$ cat config.mk
export PLATFORM = asap7
export DESIGN_NAME = spi_lane_master_arb
export DESIGN_NICKNAME = d
export VERILOG_FILES = /design/src/rtl/spi_arb_pkg.sv /design/src/rtl/spi_rr_arbiter.sv /design/src/rtl/spi_lane_master_arb.sv
export SDC_FILE = /design/constraint.sdc
export NUM_CORES = 1
export LEC_CHECK = 0
export ABC_CLOCK_PERIOD_IN_PS = 730
export BUFFER_PORTS_ARGS = -buffer_cell BUFx4_ASAP7_75t_R
export CORE_MARGIN = 1.5
export CORE_UTILIZATION = 40
export CORNER = TC
export DETAILED_ROUTE_END_ITERATION = 16
export PLACE_DENSITY_LB_ADDON = 0.3
export SLEW_MARGIN = 40
export SYNTH_ARGS = -nofsm -noshare
export SYNTH_HDL_FRONTEND = slang
export SYNTH_SLANG_ARGS = --single-unit
$ cat constraint.sdc
# times in ps, capacitances in fF
create_clock -name clk -period 730 [get_ports clk]
set_input_delay 36.5 -clock clk [delete_from_list [all_inputs] [get_ports clk]]
set_output_delay 36.5 -clock clk [all_outputs]
set_load 2 [all_outputs]
$ cat src/rtl/spi_arb_pkg.sv
// spi_arb_pkg: lane modes, FSM states and beat arithmetic shared by the SPI lane master.
package spi_arb_pkg;
  typedef enum logic [1:0] {LANE1 = 2'b00, LANE2 = 2'b01, LANE4 = 2'b10} lane_mode_e;
  typedef enum logic [2:0] {IDLE, SETUP, HIGH, LOW, TAIL, GAP} state_e;
  function automatic int lanes_of(logic [1:0] mode);
    return mode == LANE2 ? 2 : mode == LANE4 ? 4 : 1;
  endfunction
  function automatic int beats_of(int len, logic [1:0] mode);
    return 8 * len / lanes_of(mode);
  endfunction
endpackage

$ cat src/rtl/spi_rr_arbiter.sv
// spi_rr_arbiter: round-robin grant starting after the last granted index.
module spi_rr_arbiter #(
  parameter int NUM_REQ = 2,
  parameter int ID_W = NUM_REQ > 1 ? $clog2(NUM_REQ) : 1
) (
  input  logic               clk,
  input  logic               rst,
  input  logic [NUM_REQ-1:0] req,
  input  logic               advance,
  output logic [NUM_REQ-1:0] grant,
  output logic [ID_W-1:0]    idx
);
  logic [ID_W-1:0] last;
  logic found;
  always_comb begin
    found = 1'b0;
    idx = '0;
    for (int i = 1; i <= NUM_REQ; i++)
      if (!found && req[(int'(last) + i) % NUM_REQ]) begin
        found = 1'b1;
        idx = ID_W'((int'(last) + i) % NUM_REQ);
      end
  end
  assign grant = found ? NUM_REQ'(1) << idx : '0;
  always_ff @(posedge clk)
    if (rst) last <= ID_W'(NUM_REQ - 1);
    else if (advance) last <= idx;
endmodule

$ cat src/rtl/spi_lane_master_arb.sv
// spi_lane_master_arb: shares a 1/2/4-lane mode-0 SPI port between round-robin requesters.
module spi_lane_master_arb
  import spi_arb_pkg::*;
#(
  parameter int NUM_REQ = 2,
  parameter int MAX_BYTES = 4,
  parameter int CLK_DIV = 4,
  parameter int CS_GAP = 2,
  localparam int LEN_W = $clog2(MAX_BYTES + 1),
  localparam int ID_W = NUM_REQ > 1 ? $clog2(NUM_REQ) : 1
) (
  input  logic                         clk,
  input  logic                         rst,
  input  logic [NUM_REQ-1:0]           req_valid,
  input  logic [2*NUM_REQ-1:0]         req_lanes,
  input  logic [LEN_W*NUM_REQ-1:0]     req_len,
  input  logic [8*MAX_BYTES*NUM_REQ-1:0] req_data,
  output logic [NUM_REQ-1:0]           req_ready,
  output logic                         rsp_valid,
  output logic [ID_W-1:0]              rsp_id,
  output logic [8*MAX_BYTES-1:0]       rsp_data,
  output logic                         busy,
  output logic                         sclk,
  output logic                         cs_n,
  output logic [3:0]                   mosi,
  output logic [3:0]                   mosi_oe,
  input  logic [3:0]                   miso
);
  localparam int NB = 8 * MAX_BYTES;
  localparam int BW = $clog2(NB + 1);
  localparam int CW = $clog2((CLK_DIV > CS_GAP ? CLK_DIV : CS_GAP) + 1);
  state_e state, next;
  logic [CW-1:0] cnt;
  logic [BW-1:0] beat, last_beat;
  logic [2:0] lw;
  logic [3:0] lane_oe;
  logic [NB-1:0] tx, rx, rx_nx, rsp_q;
  logic [ID_W-1:0] id, id_q, gnt_idx;
  logic [NUM_REQ-1:0] gnt;
  logic [1:0] sel_lanes;
  logic [LEN_W-1:0] sel_raw, sel_len;
  logic accept, done, active;
  int base;
  spi_rr_arbiter #(.NUM_REQ(NUM_REQ), .ID_W(ID_W)) u_arb (
    .clk(clk), .rst(rst), .req(req_valid), .advance(accept), .grant(gnt), .idx(gnt_idx)
  );
  assign sel_lanes = req_lanes[2*gnt_idx +: 2];
  assign sel_raw = req_len[LEN_W*gnt_idx +: LEN_W];
  assign sel_len = sel_raw > LEN_W'(MAX_BYTES) ? LEN_W'(MAX_BYTES) : sel_raw;
  assign accept = !rst && state == IDLE && |req_valid;
  assign done = cnt == '0;
  assign active = state inside {SETUP, HIGH, LOW, TAIL};
  assign req_ready = accept ? gnt : '0;
  assign rsp_valid = !rst && state == GAP && done;
  assign rsp_id = rsp_valid ? id : id_q;
  assign rsp_data = rsp_valid ? rx : rsp_q;
  assign busy = state != IDLE;
  assign sclk = state == HIGH;
  assign cs_n = !active;
  assign mosi_oe = active ? lane_oe : 4'b0;
  assign mosi = tx[3:0] & mosi_oe;
  assign base = int'(beat) * int'(lw);
  // Beat n lands MISO lane k at serial bit n*L+k.
  always_comb begin
    rx_nx = rx;
    for (int p = 0; p < NB; p++)
      if (p >= base && p < base + int'(lw)) rx_nx[p] = miso[2'(p - base)];
  end
  always_comb begin
    next = state;
    case (state)
      IDLE:    if (accept) next = sel_len == '0 ? GAP : SETUP;
      SETUP:   if (done) next = HIGH;
      HIGH:    if (done) next = beat == last_beat ? TAIL : LOW;
      LOW:     if (done) next = HIGH;
      TAIL:    if (done) next = GAP;
      GAP:     if (done) next = IDLE;
      default: next = IDLE;
    endcase
  end
  always_ff @(posedge clk) begin
    if (rst) begin
      state <= IDLE;
      cnt <= '0;
      beat <= '0;
      last_beat <= '0;
      lw <= 3'd1;
      lane_oe <= '0;
      tx <= '0;
      rx <= '0;
      rsp_q <= '0;
      id <= '0;
      id_q <= '0;
    end else begin
      state <= next;
      cnt <= next != state ? (next == GAP ? CW'(CS_GAP - 1) : CW'(CLK_DIV - 1)) : cnt - 1'b1;
      if (accept) begin
        tx <= req_data[NB*gnt_idx +: NB];
        rx <= '0;
        id <= gnt_idx;
        lw <= 3'(lanes_of(sel_lanes));
        lane_oe <= 4'((1 << lanes_of(sel_lanes)) - 1);
        beat <= '0;
        last_beat <= BW'(beats_of(int'(sel_len), sel_lanes) - 1);
      end
      if (state == HIGH && done) begin
        rx <= rx_nx;
        beat <= beat + 1'b1;
        if (next == LOW) tx <= tx >> lw;
      end
      if (rsp_valid) begin
        rsp_q <= rx;
        id_q <= id;
      end
    end
  end
endmodule

==> results of run 1 <==
## synthesized netlist by cell type (2+ instances only)
cell type	number
NOR3x1	8
AOI21x1	48
OA22x2	2
AOI22x1	5
AND4x1	14
AO21x1	138
INVx1	77
AND3x1	45
OR3x1	36
NAND3x1	2
NAND2x1	75
AO221x1	6
BUFx3	3
AND2x2	135
XOR2x2	4
OAI22x1	4
NOR2x1	63
OA211x2	88
FAx1	4
OAI21x1	29
AO222x2	2
BUFx2	88
BUFx6f	5
AND5x1	4
MAJx2	3
OR5x1	2
AO22x1	4
DFFHQNx1	121
OR4x1	28
OR2x2	59
AOI211x1	6
XNOR2x2	21
AO32x1	17
OA21x2	62
## cell type report
| class | instances | area [um2] | share of cell area [%] |
|---|---|---|---|
| multi-input combinational | 921 | 93.0 | 59.3 |
| inverter | 78 | 3.44 | 2.19 |
| clock inverter | 9 | 1.09 | 0.697 |
| timing repair buffer | 151 | 15.2 | 9.67 |
| clock buffer | 23 | 4.90 | 3.12 |
| sequential | 121 | 35.3 | 22.5 |
| tap | 136 | 3.97 | 2.53 |
## through the flow
stage	util, %	total power [mW]
4_1_cts	45.8	0.731
5_1_grt	45.9	0.750
2_1_floorplan	-	0.457
3_3_place_gp	44.0	0.491
6_report	45.9	0.730
3_5_place_dp	44.0	0.491
## state kept, by name, indices dropped and copies added (netlist names)
name	count
last_beat	6
lw	2
lane_oe	2
rsp_q	32
id_q	1
beat	6
id	1
u_arb.last	1
rx	32
state	3
tx	32
cnt	3
## routing by layer
metal | global-route usage [%] | vias up | routed length (um) | share of wire (%)
M1 | - | 4407 | - | -
M2 | 21.4 | 6048 | 1400 | 40
M3 | 16.5 | 692 | 1600 | 46
M4 | 3.19 | 102 | 390 | 11
M5 | 2.27 | 2 | 99 | 2.8
M6 | 0 | 0 | 0 | 0
M7 | 0 | - | 0 | 0
## cells by family after synthesis
group	count (synthesis)	synth area share, %
buffers and inverters	175	7.86
adder cells (fa/ha/maj)	7	0.869
AND/OR/NAND/NOR	473	30.8
AO/OA/AOI/OAI	415	32.1
XOR/XNOR	26	3.00
flip-flops	121	25.3
## worst register-to-register path: stages (launching register included)
cell and delay, ps:
DFFHQNx2 76, BUFx3 66, NOR2x1 73, AO22x1 43, AO222x2 53, INVx1 29, FAx1 24, BUFx3 36
OR2x2 31, NAND2x1 34, AND3x1 35, AND4x1 44, AO221x1 39, AND4x1 32, AO21x1 17
## worst max path at each step
stage	start	to	slack, ps	depth (start not counted)
final	lw[0]	rx[18]	84	14
after global routing	lw[0]	rx[18]	68	14
after CTS	lw[0]	rx[18]	97	14
after detailed placement	lw[0]	rx[18]	96	14
after global placement	beat[3]	rx[18]	99	12
after floorplan	lw[1]	rx[18]	81	16
## report_power, final
| group | internal [mW] | switching (mW) | total, mW |
|---|---|---|---|
| Sequential | 0.222 | 0.0165 | 0.238 |
| Clock | 0.148 | 0.0950 | 0.243 |
| Combinational | 0.119 | 0.130 | 0.249 |
| Total | 0.489 | 0.241 | 0.730 |
==> impl_metrics.py, run 1 <==
metrics = {
    "yosys": {
        "number_of_distinct_library_cells_after_synthesis": 43,
        "netlist_top_cells_area": "DFFHQNx1, AO21x1, AND2x2",
        "synth.largest_area_cell": "DFFHQNx1",
        "postSynthAreaPerCell_um2": 0.114,
        "yosysSeqAreaShare_pct": 25.3,
        "ys.flop_type": "DFFHQNx1",
        "synth_warnings": 1,
        "synthesized_instance_count": 1217,
        "yosysTopAreaCellShare_pct": 25.3,
        "postSynthRegisterBits": 121,
        "async_reset_ff_share_pct": 0,
        "synthesis.area_um2": 139,
        "synth.net_count": 1303,
    },
    "floorplan": {
        "rows": 68,
        "die_area_um2": 469,
        "fp.dieH_um": 21.7,
        "initial_utilization_pct": 40.7,
        "top_level_pins": 129,
        "fp.coreArea_um2": 342,
        "die_wd_um": 21.7,
    },
    "cts": {
        "clk-insertion-delay-late_ps": 86,
        "post_cts.resized_instances": 0,
        "cts_setup_buffers": 0,
        "cts.clk_slew.worst_paths_ps": 15,
        "root_buffer": "BUFx4",
        "holdBufCountCts": 1,
        "max-clock-path-buffers": 2,
        "cts_htree_levels": 4,
        "tritoncts_clock_tree": "built",
        "numCtsBuffers": 17,
        "clock_sink_total": 121,
    },
    "hold_path": {
        "hp-start": "req_data[22]",
        "hold_path_class": "in2reg",
        "hold_path_end": "tx[22]",
        "min_path_cells": 4,
    },
    "grt": {
        "largest_net_degree_at_the_start_of_global_routing": 63,
        "grt_use_total_pct": 8.89,
        "grt_pass1_vias": 9924,
        "gr-total-overflow": 0,
        "grt_pass1_wl_mm": 5.33,
    },
    "cells_and_area": {
        "area.growth.synth_to_final_pct": 12.7,
        "finalNonFillerCells": 1439,
        "n_fill_cell": 1762,
        "layout-drive-gt1-share_pct": 43.7,
        "final_cell_mix": "AO21x1, AND2x2, BUFx4",
        "layout.cells.most_common": "AO21x1",
        "n_antenna_cell": 0,
        "nNetsFinal": 1376,
        "final_design_area_no_fill_um2": 157,
    },
    "timing": {
        "rsz0062_at_grt": "false",
        "hold_violations": 0,
        "worst_pin_slew_ps": 167,
        "timing.final.max_slew_violations": 0,
        "timing.max_slew.rel_slack_pct": 47.8,
        "setup_viol": 0,
        "timing.fmax_mhz": 1550,
        "timing.clock.skew_ps": 6.35,
        "setup_slack_ps": 83.6,
        "finalWorstPathRequiredPeriod_ps": 646,
        "period_share_pct": 88.5,
        "timing.setup.tns_ps": 0,
        "final.hold.worst_slack_ps": 5.43,
    },
    "setup_path": {
        "critical_path.endpoint_type": "register",
        "reg2regPathDepth": 14,
        "critical_path.reg2reg.startpoint": "lw[0]",
        "cp.arrival_ps": 718,
        "timing_worst_setup_path_type": "reg2reg",
        "slack_of_the_worst_reg_to_reg_path_ps": 84,
        "worstSetupStartpointType": "register",
        "worst-path-max-fanout": 51,
        "critPathMaxStageDelay_ps": 76,
        "worstReg2RegEnd": "rx[18]",
        "timing.critical_path.slowest_stage_cell": "DFFHQNx2",
        "worst-endpoint-required_ps": 801,
        "cp_num_buf_inv": 3,
        "worst_path_dominant_cell_family": "simple AND/OR/NAND/NOR gates",
        "ordered_cell_list_for_the_critical_path": "BUFx3 > NOR2x1 > AO22x1 > AO222x2 > INVx1 > FAx1 > BUFx3 > OR2x2 > NAND2x1 > AND3x1 > AND4x1 > AO221x1 > AND4x1 > AO21x1",
    },
    "placed_design": {
        "routabilityCongestion": 0.650,
        "detailedPlacementHpwl_mm": 2.55,
        "placedCellCount": 1404,
        "place.port_buffers": 128,
        "place_area_um2": 151,
        "dp_worst_setup_slack_ps": 95.7,
    },
    "run": {
        "max-cap-violations": 0,
    },
    "drt": {
        "route.detailed.drc": 0,
        "detail_route.wl_per_cell_um": 2.43,
        "drtPass1Iterations": 4,
        "dr_total_vias": 11251,
        "final_antenna_net_count": 0,
        "via_per_inst": 7.82,
        "detail_route.wirelength_mm": 3.49,
        "initialDrtViolationCount": 286,
    },
    "pwr": {
        "power.ir.vdd_worst_v": 0.00182,
        "power_leakage_nw": 163,
        "cellPowerDensity_nw_per_um2": 4650,
    },
    "outcome": {
        "run_status": "complete, no violations",
    },
}
Power figures use the tool's default switching activity.
==> run 2: changes to the inputs <==
--- a/config.mk
+++ b/config.mk
@@ -11,7 +11,7 @@
 export CORE_UTILIZATION = 40
 export CORNER = TC
 export DETAILED_ROUTE_END_ITERATION = 16
-export PLACE_DENSITY_LB_ADDON = 0.3
+export PLACE_DENSITY = 0.57
 export SLEW_MARGIN = 40
 export SYNTH_ARGS = -nofsm -noshare
 export SYNTH_HDL_FRONTEND = slang
==> impl_metrics.py, run 2 (same netlist as run 1, synthesis figures left out) <==
metrics = {
    "drt": {
        "via_per_inst": 7.78,
        "detail_route.wl_per_cell_um": 2.50,
        "detail_route.wirelength_mm": 3.60,
        "dr_total_vias": 11216,
        "drtPass1Iterations": 4,
        "initialDrtViolationCount": 224,
        "final_antenna_net_count": 0,
        "route.detailed.drc": 0,
    },
    "hold_path": {
        "hp-start": "req_valid[1]",
        "min_path_cells": 4,
        "hold_path_end": "rx[8]",
        "hold_path_class": "in2reg",
    },
    "floorplan": {
        "rows": 68,
        "fp.dieH_um": 21.7,
        "die_area_um2": 469,
        "top_level_pins": 129,
        "initial_utilization_pct": 40.7,
        "die_wd_um": 21.7,
        "fp.coreArea_um2": 342,
    },
    "cts": {
        "post_cts.resized_instances": 0,
        "cts_setup_buffers": 0,
        "tritoncts_clock_tree": "built",
        "root_buffer": "BUFx4",
        "cts_htree_levels": 4,
        "numCtsBuffers": 17,
        "clk-insertion-delay-late_ps": 85,
        "clock_sink_total": 121,
        "cts.clk_slew.worst_paths_ps": 17,
        "max-clock-path-buffers": 2,
    },
    "outcome": {
        "run_status": "complete, no violations",
    },
    "cells_and_area": {
        "nNetsFinal": 1378,
        "layout.cells.most_common": "AO21x1",
        "multi_input_comb_area_um2": 93.0,
        "area.growth.synth_to_final_pct": 13.2,
        "final_cell_mix": "AO21x1, AND2x2, BUFx4",
        "top_regs": "rsp_q x32, rx x32, tx x32",
        "layout-drive-gt1-share_pct": 43.8,
        "n_antenna_cell": 0,
        "finalNonFillerCells": 1441,
        "n_fill_cell": 1806,
        "layout.area.seq_um2": 35.3,
    },
    "setup_path": {
        "worstSetupStartpointType": "register",
        "slack_of_the_worst_reg_to_reg_path_ps": 118,
        "worst_path_dominant_cell_family": "simple AND/OR/NAND/NOR gates",
        "worst-endpoint-required_ps": 800,
        "worst-path-max-fanout": 16,
        "reg2regPathDepth": 11,
        "worstReg2RegEnd": "rx[18]",
        "timing_worst_setup_path_type": "reg2reg",
        "critical_path.endpoint_type": "register",
        "cp.arrival_ps": 683,
        "critical_path.reg2reg.startpoint": "lane_oe[2]",
        "cp_num_buf_inv": 0,
        "ordered_cell_list_for_the_critical_path": "NOR2x1 > FAx1 > XNOR2x2 > AND4x1 > OR2x2 > NAND2x1 > AND3x1 > AND4x1 > AO221x1 > AND4x1 > AO21x1",
        "critPathMaxStageDelay_ps": 108,
        "path_common_cell": "AND4x1",
        "timing.critical_path.slowest_stage_cell": "FAx1",
    },
    "placed_design": {
        "dp_worst_setup_slack_ps": 121,
        "placedCellCount": 1401,
        "place.port_buffers": 128,
        "detailedPlacementHpwl_mm": 2.66,
        "routabilityCongestion": 0.617,
    },
    "pwr": {
        "power.ir.vdd_worst_v": 0.00143,
        "power_leakage_nw": 165,
        "cellPowerDensity_nw_per_um2": 4730,
    },
    "timing": {
        "setup_viol": 0,
        "finalWorstPathRequiredPeriod_ps": 612,
        "worst_pin_slew_ps": 171,
        "hold_violations": 0,
        "timing.clock.skew_ps": 5.85,
        "rsz0062_at_grt": "false",
        "timing.fmax_mhz": 1630,
        "timing.max_slew.rel_slack_pct": 46.6,
        "period_share_pct": 83.9,
        "final.hold.worst_slack_ps": 3.10,
        "setup_slack_ps": 118,
        "timing.final.max_slew_violations": 0,
        "timing.setup.tns_ps": 0,
    },
    "grt": {
        "grt_pass1_vias": 9933,
        "grt_pass1_wl_mm": 5.47,
        "grt_use_total_pct": 9.22,
        "largest_net_degree_at_the_start_of_global_routing": 69,
        "gr-total-overflow": 0,
    },
    "run": {
        "max-cap-violations": 0,
    },
}
## run 2: layout make-up
type,instances,share of cell area (%)
multi-input combinational,921,59.0
clock buffer,27,3.54
timing repair buffer,153,10.1
clock inverter,5,0.296
inverter,78,2.18
tap,136,2.52
sequential,121,22.4
## run 2: timing repair
| item | CTS | global route |
|---|---|---|
| endpoints found under the setup margin | 0 | 0 |
| hold buffers | 0 | 2 |
| hold endpoints to repair | 0 | 2 |
## run 2: routing by layer
metal  GRT usage [%]  share of wire (%)  up-vias  wire length (um)
M6                 0                  0        0                 0
M5              2.47                3.1        0               111
M7                 0                  0        -                 0
M4              3.26                 10       95               365
M1                 -                  -     4411                 -
M3              16.7                 44      624              1590
M2              22.7                 42     6086              1530
## run 2: power breakdown
part           internal, mW  total (mW)  switching [mW]
combinational         0.125       0.255           0.131
clock                 0.163       0.251          0.0885
sequential            0.222       0.240          0.0183
## run 2: how the worst max path moves through the flow
stage / depth (start not counted) / end / from / slack [ps]
4_1_cts: 11 / rx[18] / lane_oe[2] / 124
6_report: 11 / rx[18] / lane_oe[2] / 118
3_3_place_gp: 11 / rx[18] / lane_oe[2] / 132
2_1_floorplan: 16 / rx[18] / lw[1] / 81
5_1_grt: 11 / rx[18] / lane_oe[2] / 91
3_5_place_dp: 11 / rx[18] / lane_oe[2] / 121
## run 2: through the flow
step                total power, mW  util, %  cell area [um2]
finish                        0.746     46.1              158
global placement              0.495     43.9              150
detailed placement            0.495     43.9              150
floorplan                     0.457        -              139
CTS                           0.743     45.7              156
global route                  0.769     46.1              158
## run 2: worst register-to-register path: stages, from the launching register on
cell and delay (ps):
DFFHQNx1 101, NOR2x1 41, FAx1 108, XNOR2x2 50
AND4x1 27, OR2x2 49, NAND2x1 53, AND3x1 35
AND4x1 45, AO221x1 40, AND4x1 32, AO21x1 17
==> run 3: changes to the inputs <==
--- a/config.mk
+++ b/config.mk
@@ -5,7 +5,7 @@
 export SDC_FILE = /design/constraint.sdc
 export NUM_CORES = 1
 export LEC_CHECK = 0
-export ABC_CLOCK_PERIOD_IN_PS = 730
+export ABC_CLOCK_PERIOD_IN_PS = 600
 export BUFFER_PORTS_ARGS = -buffer_cell BUFx4_ASAP7_75t_R
 export CORE_MARGIN = 1.5
 export CORE_UTILIZATION = 40
==> constraint.sdc (replaced) <==
# times in ps, capacitances in fF
create_clock -name clk -period 600 [get_ports clk]
set_input_delay 30 -clock clk [delete_from_list [all_inputs] [get_ports clk]]
set_output_delay 30 -clock clk [all_outputs]
set_load 2 [all_outputs]
==> impl_metrics.py, run 3 (same netlist as run 1, synthesis figures left out) <==
metrics = {
    "setup_path": {
        "worst-endpoint-required_ps": 671,
        "timing_worst_setup_path_type": "reg2reg",
        "critical_path.reg2reg.startpoint": "beat[3]",
        "worstReg2RegEnd": "rx[18]",
        "worst_path_dominant_cell_family": "simple AND/OR/NAND/NOR gates",
        "ordered_cell_list_for_the_critical_path": "NOR2x1 > XNOR2x2 > XNOR2x1 > INVx1 > FAx1 > XNOR2x2 > AOI211x1 > OR3x2 > OR2x2 > AND3x1 > AND4x1 > AO221x1 > AND4x1 > AO21x1",
        "timing.critical_path.slowest_stage_cell": "DFFHQNx1",
        "worstSetupStartpointType": "register",
        "cp_num_buf_inv": 1,
        "crit_cells": 14,
        "worst-path-max-fanout": 11,
        "cp.arrival_ps": 628,
        "reg2regPathDepth": 14,
        "source_of_the_critical_timing_path": "beat[3]",
        "critPathMaxStageDelay_ps": 91,
        "critical_path.endpoint_type": "register",
        "slack_of_the_worst_reg_to_reg_path_ps": 43,
        "setup.worst_path.end": "rx[18]",
    },
    "grt": {
        "grt_use_total_pct": 9.37,
        "grt_pass1_wl_mm": 5.55,
        "largest_net_degree_at_the_start_of_global_routing": 74,
        "grt_pass1_vias": 9997,
        "gr-total-overflow": 0,
    },
    "pwr": {
        "cellPowerDensity_nw_per_um2": 5770,
        "power_leakage_nw": 167,
        "power.ir.vdd_worst_v": 0.00247,
    },
    "cells_and_area": {
        "layout-drive-gt1-share_pct": 44.2,
        "final_cell_mix": "AO21x1, AND2x2, BUFx4",
        "top_regs": "rsp_q x32, rx x32, tx x32",
        "nNetsFinal": 1384,
        "layout.cells.most_common": "AO21x1",
        "n_antenna_cell": 0,
        "finalNonFillerCells": 1447,
        "area.growth.synth_to_final_pct": 14.3,
    },
    "drt": {
        "via_per_inst": 7.68,
        "initialDrtViolationCount": 267,
        "wl_m4_um": 334,
        "final_antenna_net_count": 0,
        "wl_m2_mm": 1.53,
        "route.detailed.drc": 0,
        "detail_route.wl_per_cell_um": 2.50,
        "dr_total_vias": 11108,
        "drtPass1Iterations": 4,
        "detail_route.wirelength_mm": 3.62,
        "highest-signal-layer": "M5",
        "wl_m3_mm": 1.67,
    },
    "hold_path": {
        "hold_path_class": "in2reg",
        "min_path_cells": 5,
    },
    "timing": {
        "timing.max_slew.rel_slack_pct": 46.5,
        "timing.final.max_slew_violations": 0,
        "setup_viol": 0,
        "timing.setup.tns_ps": 0,
        "worst_pin_slew_ps": 171,
        "period_share_pct": 92.8,
        "rsz0062_at_grt": "false",
        "hold_violations": 0,
        "timing.fmax_mhz": 1800,
        "timing.clock.skew_ps": 6.13,
        "finalWorstPathRequiredPeriod_ps": 557,
    },
    "cts": {
        "cts_setup_buffers": 0,
        "max-clock-path-buffers": 2,
        "cts.clk_slew.worst_paths_ps": 17,
        "numCtsBuffers": 17,
        "clk-insertion-delay-late_ps": 86,
        "tritoncts_clock_tree": "built",
        "cts_htree_levels": 4,
        "clock_sink_total": 121,
        "root_buffer": "BUFx4",
    },
    "placed_design": {
        "routabilityCongestion": 0.625,
        "detailedPlacementHpwl_mm": 2.73,
        "place.port_buffers": 128,
        "placedCellCount": 1411,
    },
    "floorplan": {
        "die_area_um2": 469,
        "top_level_pins": 129,
        "initial_utilization_pct": 40.7,
        "rows": 68,
        "fp.coreArea_um2": 342,
        "die_wd_um": 21.7,
        "fp.dieH_um": 21.7,
    },
    "outcome": {
        "run_status": "complete, no violations",
    },
    "run": {
        "max-cap-violations": 0,
    },
}
[run 3: cell count changes in the layout (fill, tap and decap cells not counted), moves of 2 or more]
cell / delta
BUFx4f: -2
BUFx2: -4
CKINVDCx5p33: +3
BUFx3: +7
[run 3: metal layers]
metal  up-vias  GRT usage [%]
M1        4423              -
M2        6053           22.6
M3         557           17.9
M4          75           3.07
M5           0           2.13
M6           0              0
M7           -              0
[run 3: worst min path at each step]
stage | from | to | slack (ps)
after floorplan | req_data[31] | tx[31] | 53
after global placement | last_beat[4] | last_beat[4] | 55
after detailed placement | last_beat[4] | last_beat[4] | 55
after CTS | req_data[60] | tx[28] | 4
after global routing | req_data[60] | tx[28] | 3
final | req_data[60] | tx[28] | 8
[run 3: stage by stage]
step / cell area (um2) / hold slack (ps) / utilization, % / power (mW) / worst slack (ps)
floorplan: 140 / 52.7 / - / 0.558 / 0.590
global placement: 151 / 54.9 / 44.2 / 0.603 / 53.1
detailed placement: 152 / 55.2 / 44.4 / 0.607 / 49.0
CTS: 159 / 4.37 / 46.5 / 0.921 / 49.9
global route: 159 / 2.96 / 46.5 / 0.947 / 27.3
finish: 159 / 8.02 / 46.5 / 0.918 / 43.4
[run 3: cell type report]
class | instances | area [um2]
timing repair buffer | 159 | 16.3
inverter | 78 | 3.44
sequential | 121 | 35.3
clock inverter | 9 | 1.82
clock buffer | 23 | 5.29
fill | 1830 | 183
multi-input combinational | 921 | 93.1
tap | 136 | 3.97
[run 3: repair_timing]
item,in CTS,in global routing
hold endpoints to repair,2,0
hold buffers,2,0
gates resized for setup,0,0
[run 3: report_power, final]
part / switching, mW / internal [mW] / leakage, nW / total [mW]
logic: 0.159 / 0.150 / 131 / 0.309
clock network: 0.122 / 0.197 / 9.34 / 0.319
registers: 0.0202 / 0.269 / 26.8 / 0.290
total: 0.302 / 0.616 / 167 / 0.918
[run 3: worst min-delay path, cell delays in order]
cell	delay (ps)
BUFx4	22
INVx1	7
OA211x2	25
OR4x1	15
INVx1	6
